<file path="src/rtl/nvme_track_arbiter_pkg.sv">
// Shared NVMe definitions for the completion-tracker arbiter: action ID and
// tracker result widths, plus the arbiter FSM state encoding.
package nvme_track_arbiter_pkg;

  // Width of an action ID as carried on command and tracker interfaces.
  localparam int unsigned CMD_ACTION_ID_BITS = 8;

  // Width of the in-order completion state returned by the tracker.
  localparam int unsigned TRACK_INFO_BITS = 2;

  // Arbiter sequencing: pick a requester, pulse the tracker, wait for its result.
  typedef enum logic [1:0] {
    StIdle  = 2'd0,
    StIssue = 2'd1,
    StWait  = 2'd2
  } arb_state_e;

endpackage

</file>
<file path="src/rtl/nvme_track_arbiter_rr_pick.sv">
// Combinational round-robin picker: returns the first requester at or after
// last_grant+1 (wrapping) whose valid bit is set.
module nvme_track_arbiter_rr_pick #(
  parameter int unsigned NUM_REQ  = 4,
  parameter int unsigned IDX_BITS = 2
) (
  input  logic [NUM_REQ-1:0]  req_valid,
  input  logic [IDX_BITS-1:0] last_grant,
  output logic [IDX_BITS-1:0] grant_idx,
  output logic                any
);

  // Walk the ring starting one past the previous winner; the first hit wins.
  always_comb begin
    int unsigned cand;
    grant_idx = '0;
    any       = 1'b0;
    cand      = 0;
    for (int unsigned off = 1; off <= NUM_REQ; off++) begin
      cand = (32'(last_grant) + off) % NUM_REQ;
      if (!any && req_valid[cand[IDX_BITS-1:0]]) begin
        any       = 1'b1;
        grant_idx = cand[IDX_BITS-1:0];
      end
    end
  end

endmodule

</file>
<file path="src/rtl/nvme_track_arbiter.sv">
// Round-robin arbiter sharing the completion-tracker update port among
// NUM_REQ requesters. Exactly one update is in flight at a time; the update ID
// is held until the tracker strobes done and the result is routed back to the
// winner. Optional watchdog enabled by defining NVME_TRACK_ARB_TIMEOUT_EN.
module nvme_track_arbiter #(
  parameter int unsigned NUM_REQ         = 4,
  parameter int unsigned ID_BITS         = nvme_track_arbiter_pkg::CMD_ACTION_ID_BITS,
  parameter int unsigned TRACK_INFO_BITS = nvme_track_arbiter_pkg::TRACK_INFO_BITS,
  parameter int unsigned TIMEOUT_CYCLES  = 1024
) (
  input  logic                         axi_aclk,
  input  logic                         axi_aresetn,
  input  logic [NUM_REQ-1:0]           req_valid,
  input  logic [NUM_REQ*ID_BITS-1:0]   req_id,
  output logic [NUM_REQ-1:0]           req_ready,
  output logic [NUM_REQ-1:0]           rsp_valid,
  output logic [TRACK_INFO_BITS-1:0]   rsp_data,
  input  logic                         track_init,
  output logic                         track_update,
  output logic [ID_BITS-1:0]           track_update_id,
  input  logic                         track_update_done,
  input  logic [TRACK_INFO_BITS-1:0]   track_update_data,
  output logic                         arb_busy,
  output logic                         arb_timeout,
  input  logic                         arb_timeout_clear
);

  import nvme_track_arbiter_pkg::*;

  localparam int unsigned IDX_BITS = (NUM_REQ > 1) ? $clog2(NUM_REQ) : 1;

  arb_state_e          state_q;
  logic [IDX_BITS-1:0] grant_idx_q;
  logic [IDX_BITS-1:0] last_grant_q;
  logic [IDX_BITS-1:0] pick_idx;
  logic                pick_any;
  logic [NUM_REQ-1:0]  pick_onehot;
  logic [NUM_REQ-1:0]  grant_onehot;
  logic                timeout_hit;

  nvme_track_arbiter_rr_pick #(
    .NUM_REQ  (NUM_REQ),
    .IDX_BITS (IDX_BITS)
  ) u_rr_pick (
    .req_valid  (req_valid),
    .last_grant (last_grant_q),
    .grant_idx  (pick_idx),
    .any        (pick_any)
  );

  assign pick_onehot  = NUM_REQ'(1) << pick_idx;
  assign grant_onehot = NUM_REQ'(1) << grant_idx_q;

`ifdef NVME_TRACK_ARB_TIMEOUT_EN
  localparam int unsigned CNT_BITS = $clog2(TIMEOUT_CYCLES) + 1;

  logic [CNT_BITS-1:0] wait_cnt_q;

  // Done arriving on the final watchdog cycle still counts as a normal completion.
  assign timeout_hit = (state_q == StWait) && !track_update_done &&
                       (wait_cnt_q == CNT_BITS'(TIMEOUT_CYCLES - 1));

  // Count cycles spent in WAIT; restart while the update pulse is issued.
  always_ff @(posedge axi_aclk) begin
    if (!axi_aresetn) begin
      wait_cnt_q <= '0;
    end else if (state_q == StIssue) begin
      wait_cnt_q <= '0;
    end else if (state_q == StWait) begin
      wait_cnt_q <= wait_cnt_q + 1'b1;
    end
  end

  // Sticky watchdog flag; a new expiry beats a simultaneous clear.
  always_ff @(posedge axi_aclk) begin
    if (!axi_aresetn) begin
      arb_timeout <= 1'b0;
    end else if (timeout_hit) begin
      arb_timeout <= 1'b1;
    end else if (arb_timeout_clear) begin
      arb_timeout <= 1'b0;
    end
  end
`else
  logic unused_timeout;

  assign timeout_hit    = 1'b0;
  assign arb_timeout    = 1'b0;
  assign unused_timeout = arb_timeout_clear ^ (TIMEOUT_CYCLES == 0);
`endif

  // Arbitration FSM; every output is registered so the tracker sees clean pulses.
  always_ff @(posedge axi_aclk) begin
    if (!axi_aresetn) begin
      state_q         <= StIdle;
      grant_idx_q     <= '0;
      last_grant_q    <= IDX_BITS'(NUM_REQ - 1);
      req_ready       <= '0;
      rsp_valid       <= '0;
      rsp_data        <= '0;
      track_update    <= 1'b0;
      track_update_id <= '0;
      arb_busy        <= 1'b0;
    end else begin
      req_ready    <= '0;
      rsp_valid    <= '0;
      track_update <= 1'b0;
      unique case (state_q)
        StIdle: begin
          // track_init low only holds off new grants.
          if (track_init && pick_any) begin
            grant_idx_q     <= pick_idx;
            track_update_id <= req_id[pick_idx*ID_BITS +: ID_BITS];
            req_ready       <= pick_onehot;
            track_update    <= 1'b1;
            arb_busy        <= 1'b1;
            state_q         <= StIssue;
          end
        end
        StIssue: begin
          state_q <= StWait;
        end
        StWait: begin
          if (track_update_done || timeout_hit) begin
            rsp_valid    <= grant_onehot;
            rsp_data     <= track_update_done ? track_update_data : '0;
            last_grant_q <= grant_idx_q;
            arb_busy     <= 1'b0;
            state_q      <= StIdle;
          end
        end
        default: begin
          state_q  <= StIdle;
          arb_busy <= 1'b0;
        end
      endcase
    end
  end

endmodule
</file>
<file path="config.mk">
export PLATFORM = asap7
export DESIGN_NAME = nvme_track_arbiter
export DESIGN_NICKNAME = d
export VERILOG_FILES = /design/src/rtl/nvme_track_arbiter_pkg.sv /design/src/rtl/nvme_track_arbiter_rr_pick.sv /design/src/rtl/nvme_track_arbiter.sv
export SDC_FILE = /design/constraint.sdc
export NUM_CORES = 1
export LEC_CHECK = 0
export ABC_AREA = 1
export CORE_ASPECT_RATIO = 1.2
export CORE_UTILIZATION = 45
export CORNER = BC
export DETAILED_ROUTE_END_ITERATION = 8
export DONT_BUFFER_PORTS = 1
export PLACE_DENSITY = 0.72
export SLEW_MARGIN = 30
export SYNTH_ARGS = -nofsm -noshare
export SYNTH_HDL_FRONTEND = slang
export SYNTH_SLANG_ARGS = --single-unit
</file>
<file path="constraint.sdc">
# times in ps, capacitances in fF
create_clock -name axi_aclk -period 245 [get_ports axi_aclk]
set_input_delay 24.5 -clock axi_aclk [delete_from_list [all_inputs] [get_ports axi_aclk]]
set_output_delay 24.5 -clock axi_aclk [all_outputs]
set_load 2 [all_outputs]
</file>
==> results.yml, run 1 <==
outcome:
  outcome: "complete, no violations"
sta:
  setup_viol: 0
  slew_headroom: 0.781
  hold_viol: 0
  period_share: 0.957
  fin_skew_ps: 3.58
  fmax_mhz: 4270
  period_minus_slack_ps: 234
  rsz0062_at_grt: "false"
  final-max-slew-violation-count: 0
  worst_pin_slew_ps: 70.0
  setup_ws_ps: 10.6
  fin_tns_setup_ps: 0
die:
  num_rows: 30
  ios: 64
  die_width_um: 8.96
  die-area_sq_um: 92.8
  initial_utilization: 0.467
  fp.dieH_um: 10.4
  core-area_sq_um: 56.0
setup_path:
  worstSetupPathType: "register to register"
  critPathLaunchType: "register"
  crit_chain: "BUFx6f -> BUFx6f -> NOR2x1 -> NOR2x1 -> NOR2x1 -> NOR2x1 -> AOI21x1 -> OAI21x1 -> BUFx6f -> AND2x2 -> NOR2x1 -> OAI21x1"
  cp_common_cell: "NOR2x1"
  critPathTopFamily: "simple AND/OR/NAND/NOR gates"
  cp.required_ps: 273
  slowest_delay_ps: 44
  cp.arrival_ps: 262
  slowest_stage: "DFFHQNx1"
  crit_buf_inv: 3
  endpoint_kind: "register"
  path_max_fanout: 15
layout:
  mostFrequentLayoutCells: "58 x INVx1, 41 x OAI21x1, 33 x BUFx2"
  layout-drive-gt1-share: 0.250
  final_common_cell: "INVx1"
  n_fill_cell: 306
  n_antenna_cell: 0
  final_util: 0.550
  area.growth.synth_to_final_pct: 17.6
  fin_area_sq_um: 30.8
  regArea_sq_um: 7.58
  multi_input_area_sq_um: 14.9
  nets: 316
yosys:
  synth_top_cell_by_area: "DFFHQNx1"
  netlist_instances: 235
  synth_nets: 278
  synth.top_cell.area_share: 0.290
  avgSynthCellArea_sq_um: 0.111
  synth.distinct_cells: 23
  yosysWarnings: 1
  synth_area_leaders: "DFFHQNx1 29%, OAI21x1 18%, INVx1 9.9%"
  ys_ff_latch: 26
  seq_area_frac_synth: 0.290
  syn_area_sq_um: 26.2
min_path:
  min-delay-path-class: "input pin to register"
power_and_ir_drop:
  p_comb_frac: 0.420
  clock_power_share: 0.167
  power_density_nw_per_um2: 14600
  seqPwrFrac: 0.414
  p_int_uw: 277
  power_leakage_nw: 18.0
  power_switching_uw: 172
  sw_frac_of_total: 0.384
  vdd_drop_max_uv: 2940
grt:
  grt-ovfl-total: 0
  track_usage: 0.0652
  grt_pass1_vias: 1843
  grt_pass1_wl_um: 788
  grt_max_degree: 17
clock_network:
  htreeDepth: 1
  clock_path_buffers: 2
  numCtsBuffers: 3
  cts.sinks: 26
  cts_root_buf: "BUFx2"
  clk_pin_slew_ps: 32
  cts_tree: "built"
  clk_latency_ps: 37
placed_design:
  place_hpwl_um: 365
  post-place-ws_ps: 6.84
  dpl_cell_area_sq_um: 27.8
  place_congestion: 0.518
  io_buffers: 0
routing:
  routed_wl_um: 475
  dr.pass1.iters: 2
  post-route-drc-count: 0
  vias_per_cell: 5.70
  drt-wirelength-per-cell_um: 1.43
  dr.first_iter.drc_count: 23
  vias: 1891
  ant_nets: 0
job:
  max-cap-violations: 0
[final timing paths]
kind,startpoint,endpoint,slack (ps),cells past startpoint
setup reg to reg,last_grant_q[0]$_SDFFE_PN1P_,track_update_id[4]$_SDFFE_PN0P_,11,12
setup / recovery,last_grant_q[0]$_SDFFE_PN1P_,track_update_id[4]$_SDFFE_PN0P_,11,12
hold / removal,req_id[2],track_update_id[2]$_SDFFE_PN0P_,1,4
hold reg to reg,grant_idx_q[1]$_SDFFE_PN0P_,last_grant_q[1]$_SDFFE_PN1P_,44,1
[tightest hold or removal path, cell delays in order]
cell and delay (ps):
INVx1 5, OAI21x1 7, OAI21x1 9, OAI21x1 6
[registers in the layout, indices dropped and copies added, names as in the netlist]
signal	count
req_ready	4
state_q	2
track_update_id	8
grant_idx_q	2
arb_busy	1
rsp_data	2
last_grant_q	2
rsp_valid	4
track_update	1
[synth_stat cells, drive strengths merged]
library cell  number
AND2              10
AND3               8
AO21               2
AO22               4
AOI21             13
AOI22              1
BUF                8
DFFHQN            26
INV               60
NAND2             26
NAND3              4
NOR2              26
OA21               3
OAI21             41
OR2                1
TIELO              1
XOR2               1
[final cells by class]
cell class                      instances  share of cell area
Inverter                               60              0.0872
Timing Repair Buffer                   41               0.114
Sequential cell                        26               0.246
Tie cell                                1             0.00142
Multi-Input combinational cell        140               0.484
Clock buffer                            4              0.0109
Tap cell                               60              0.0568
[power by group through the flow]
| stage | logic, mW | registers, mW | clock network, mW |
|---|---|---|---|
| global route | 0.198 | 0.187 | 0.0800 |
| global placement | 0.175 | 0.192 | 0 |
| finish | 0.189 | 0.186 | 0.0749 |
| floorplan | 0.161 | 0.192 | 0 |
| detailed placement | 0.176 | 0.192 | 0 |
| CTS | 0.186 | 0.186 | 0.0757 |
[routing by layer]
layer  global-route usage  wire [um]
M2                  0.127        162
M3                  0.129        222
M4                 0.0308         55
M5                 0.0321         35
M6                      0          0
M7                      0          0
[cell families after synthesis]
family          after synthesis  synth area share
simple gates                 75             0.278
xor+xnor                      1           0.00613
flops                        26             0.290
buf+inv                      68             0.140
compound gates               64             0.285
other cells                   1           0.00167
[per-stage QoR]
| step | hold WS, ps | std cells | total power, mW |
|---|---|---|---|
| after floorplan | 27.1 | 235 | 0.353 |
| after global placement | 27.5 | 294 | 0.367 |
| after detailed placement | 27.6 | 294 | 0.368 |
| after CTS | 0.167 | 327 | 0.448 |
| after global routing | 0.166 | 332 | 0.464 |
| final | 0.955 | 332 | 0.449 |
[what timing repair did]
item / in CTS / in global routing
setup endpoints to repair: 0 / 10
setup buffers: 0 / 4
hold endpoints to repair: 12 / 1
hold buffers: 29 / 1
gates resized for setup: 0 / 1
Power figures use the tool's default switching activity.
==> inputs of run 2 (changes only) <==
--- a/config.mk
+++ b/config.mk
@@ -11,8 +11,12 @@
 export CORNER = BC
 export DETAILED_ROUTE_END_ITERATION = 8
 export DONT_BUFFER_PORTS = 1
+export GPL_ROUTABILITY_DRIVEN = 0
+export GPL_TIMING_DRIVEN = 1
 export PLACE_DENSITY = 0.72
 export SLEW_MARGIN = 30
 export SYNTH_ARGS = -nofsm -noshare
 export SYNTH_HDL_FRONTEND = slang
+export SYNTH_HIERARCHICAL = 1
+export SYNTH_MINIMUM_KEEP_SIZE = 0
 export SYNTH_SLANG_ARGS = --single-unit
==> results.yml, run 2 <==
outcome:
  outcome: "complete, no violations"
routing:
  vias: 1793
  post-route-drc-count: 0
  routed_wl_um: 451
  drt-wirelength-per-cell_um: 1.39
  vias_per_cell: 5.52
  dr.first_iter.drc_count: 10
  dr.pass1.iters: 4
  ant_nets: 0
yosys:
  synth_common_cells: "38 x NOR2x1, 36 x INVx1, 31 x NAND2x1"
  netlist_instances: 231
  yosysMostFrequentCell: "NOR2x1"
  ys_ff_latch: 26
  avgSynthCellArea_sq_um: 0.119
  yosysWarnings: 33
  synth_nets: 274
  synth.top_cell.area_share: 0.275
  synth.distinct_cells: 24
  synth_top_cell_by_area: "DFFHQNx1"
  ys.flop_type: "DFFHQNx1"
  syn_area_sq_um: 27.5
  synth_area_leaders: "DFFHQNx1 28%, NOR2x1 12%, OAI21x1 11%"
  async_flop_share: 0
  seq_area_frac_synth: 0.275
power_and_ir_drop:
  vdd_drop_max_uv: 2730
  power_density_nw_per_um2: 15200
  finalPower_uw: 483
  power_leakage_nw: 19.5
setup_path:
  crit_chain: "INVx2 -> BUFx6f -> NAND2x2 -> AOI21x1 -> INVx1 -> NAND2x1 -> NOR2x1 -> NOR2x1 -> AOI21x1 -> BUFx6f -> INVx5 -> NOR2x1 -> NOR2x1 -> NOR2x1 -> AOI21x1"
  path_max_fanout: 8
  reg2regPathDepth: 15
  startpoint: "last_grant_q[0]$_SDFFE_PN1P_"
  cp.required_ps: 275
  worstSetupPathType: "register to register"
  cp.arrival_ps: 270
  r2r_setup_slack_ps: 5
  cp_common_cell: "NOR2x1"
  endpoint: "track_update_id[3]$_SDFFE_PN0P_"
  r2r_start: "last_grant_q[0]$_SDFFE_PN1P_"
  endpoint_kind: "register"
  slowest_delay_ps: 42
  slowest_stage: "DFFHQNx1"
  critPathLaunchType: "register"
  worstReg2RegEnd: "track_update_id[3]$_SDFFE_PN0P_"
sta:
  period_minus_slack_ps: 240
  setup_viol: 0
  rsz0062_at_grt: "true"
  final-max-slew-violation-count: 0
  slew_headroom: 0.724
  fin_skew_ps: 4.03
  fmax_mhz: 4160
  hold_viol: 0
  worst_pin_slew_ps: 88.4
  setup_ws_ps: 4.56
  period_share: 0.981
layout:
  largest_register_ffs: 8
  top_regs: "track_update_id (8), req_ready (4), rsp_valid (4)"
  final_common_cell: "NOR2x1"
  n_fill_cell: 330
  regMostFlops: "track_update_id"
  mostFrequentLayoutCells: "37 x NOR2x1, 34 x INVx1, 27 x NAND2x1"
  nets: 307
  layout-drive-gt1-share: 0.285
  n_antenna_cell: 0
  area.growth.synth_to_final_pct: 15.6
placed_design:
  place_hpwl_um: 370
  io_buffers: 0
  post-place-ws_ps: 3.94
job:
  max-cap-violations: 0
die:
  ios: 64
  core-area_sq_um: 59.2
  num_rows: 31
  fp.dieH_um: 10.6
  die-area_sq_um: 96.6
  die_width_um: 9.14
  initial_utilization: 0.465
grt:
  grt_pass1_vias: 1808
  grt_max_degree: 22
  grt_pass1_wl_um: 722
  track_usage: 0.0565
  grt-ovfl-total: 0
clock_network:
  clock_path_buffers: 2
  htreeDepth: 1
  cts_tree: "built"
  clk_pin_slew_ps: 33
  numCtsBuffers: 3
  clk_latency_ps: 37
  cts_root_buf: "BUFx2"
  cts.sinks: 26
min_path:
  min-delay-path-class: "input pin to register"
[run 2: kinds of logic after synthesis]
group           Yosys count  synth area share
simple gates            101             0.364
buf+inv                  52             0.141
compound gates           50             0.211
flops                    26             0.275
xor+xnor                  1           0.00636
other cells               1           0.00159
[run 2: routing by layer]
metal / vias to the layer above / global-route usage / routed length, um / part of all wire
M7: - / 0 / 0 / 0
M6: 0 / 0 / 0 / 0
M5: 0 / 0.0314 / 38 / 0.084
M4: 37 / 0.0166 / 28 / 0.062
M3: 90 / 0.115 / 212 / 0.47
M2: 897 / 0.112 / 171 / 0.38
M1: 769 / - / - / -
[run 2: layout make-up]
cell class	count	area, sq um	area share
timing repair inverter	1	0.102	0.00321
clock buffer	3	0.219	0.00687
tap	62	1.81	0.0568
sequential	26	7.58	0.238
multi-input combinational	152	16.3	0.512
clock inverter	1	0.0729	0.00229
timing repair buffer	38	3.66	0.115
inverter	41	2.04	0.0641
tie	1	0.0437	0.00137
[run 2: where the power goes]
| part | switching (mW) | internal (mW) |
|---|---|---|
| Clock | 0.0491 | 0.0193 |
| Sequential | 0.00601 | 0.179 |
| Combinational | 0.141 | 0.0879 |
| Total | 0.197 | 0.286 |
[run 2: worst min-delay path by stage]
stage                          from                         endpoint  slack (ps)  cells past startpoint
4_1_cts                  req_id[13]  track_update_id[5]$_SDFFE_PN0P_         0.2                      4
2_1_floorplan  track_update_data[0]         rsp_data[0]$_SDFFE_PN0P_          27                      2
3_3_place_gp            axi_aresetn         rsp_data[0]$_SDFFE_PN0P_          25                      2
5_1_grt                  req_id[11]  track_update_id[3]$_SDFFE_PN0P_        0.04                      4
6_report                 req_id[10]  track_update_id[2]$_SDFFE_PN0P_         0.4                      4
3_5_place_dp            axi_aresetn         rsp_data[0]$_SDFFE_PN0P_          25                      2
[run 2: critical path: cells and delay by family, from the launching register on]
| kind | cells | cell delay [ps] |
|---|---|---|
| AO/OA/AOI/OAI | 3 | 28 |
| buffers and inverters | 5 | 73 |
| AND/OR/NAND/NOR | 7 | 82 |
| flip-flops | 1 | 42 |
[run 2: metrics by stage]
step / hold slack (ps) / utilization / instances / area [sq um] / TNS (ps)
floorplan: 27.2 / - / 231 / 27.5 / 0
global placement: 25.2 / 0.497 / 300 / 29.4 / 0
detailed placement: 25.3 / 0.497 / 300 / 29.4 / 0
CTS: 0.181 / 0.521 / 319 / 30.9 / 0
global route: 0.0419 / 0.538 / 325 / 31.8 / -46.7
finish: 0.406 / 0.538 / 325 / 31.8 / 0
[run 2: repair_timing]
item                                   in CTS  in global routing
gates resized for setup                     0                 11
hold buffers                               13                  0
setup buffers                               2                  3
setup endpoints to repair                   1                 10
endpoints found under the hold margin      24                  0
cloned                                      0                  3
pin swaps                                   0                 11
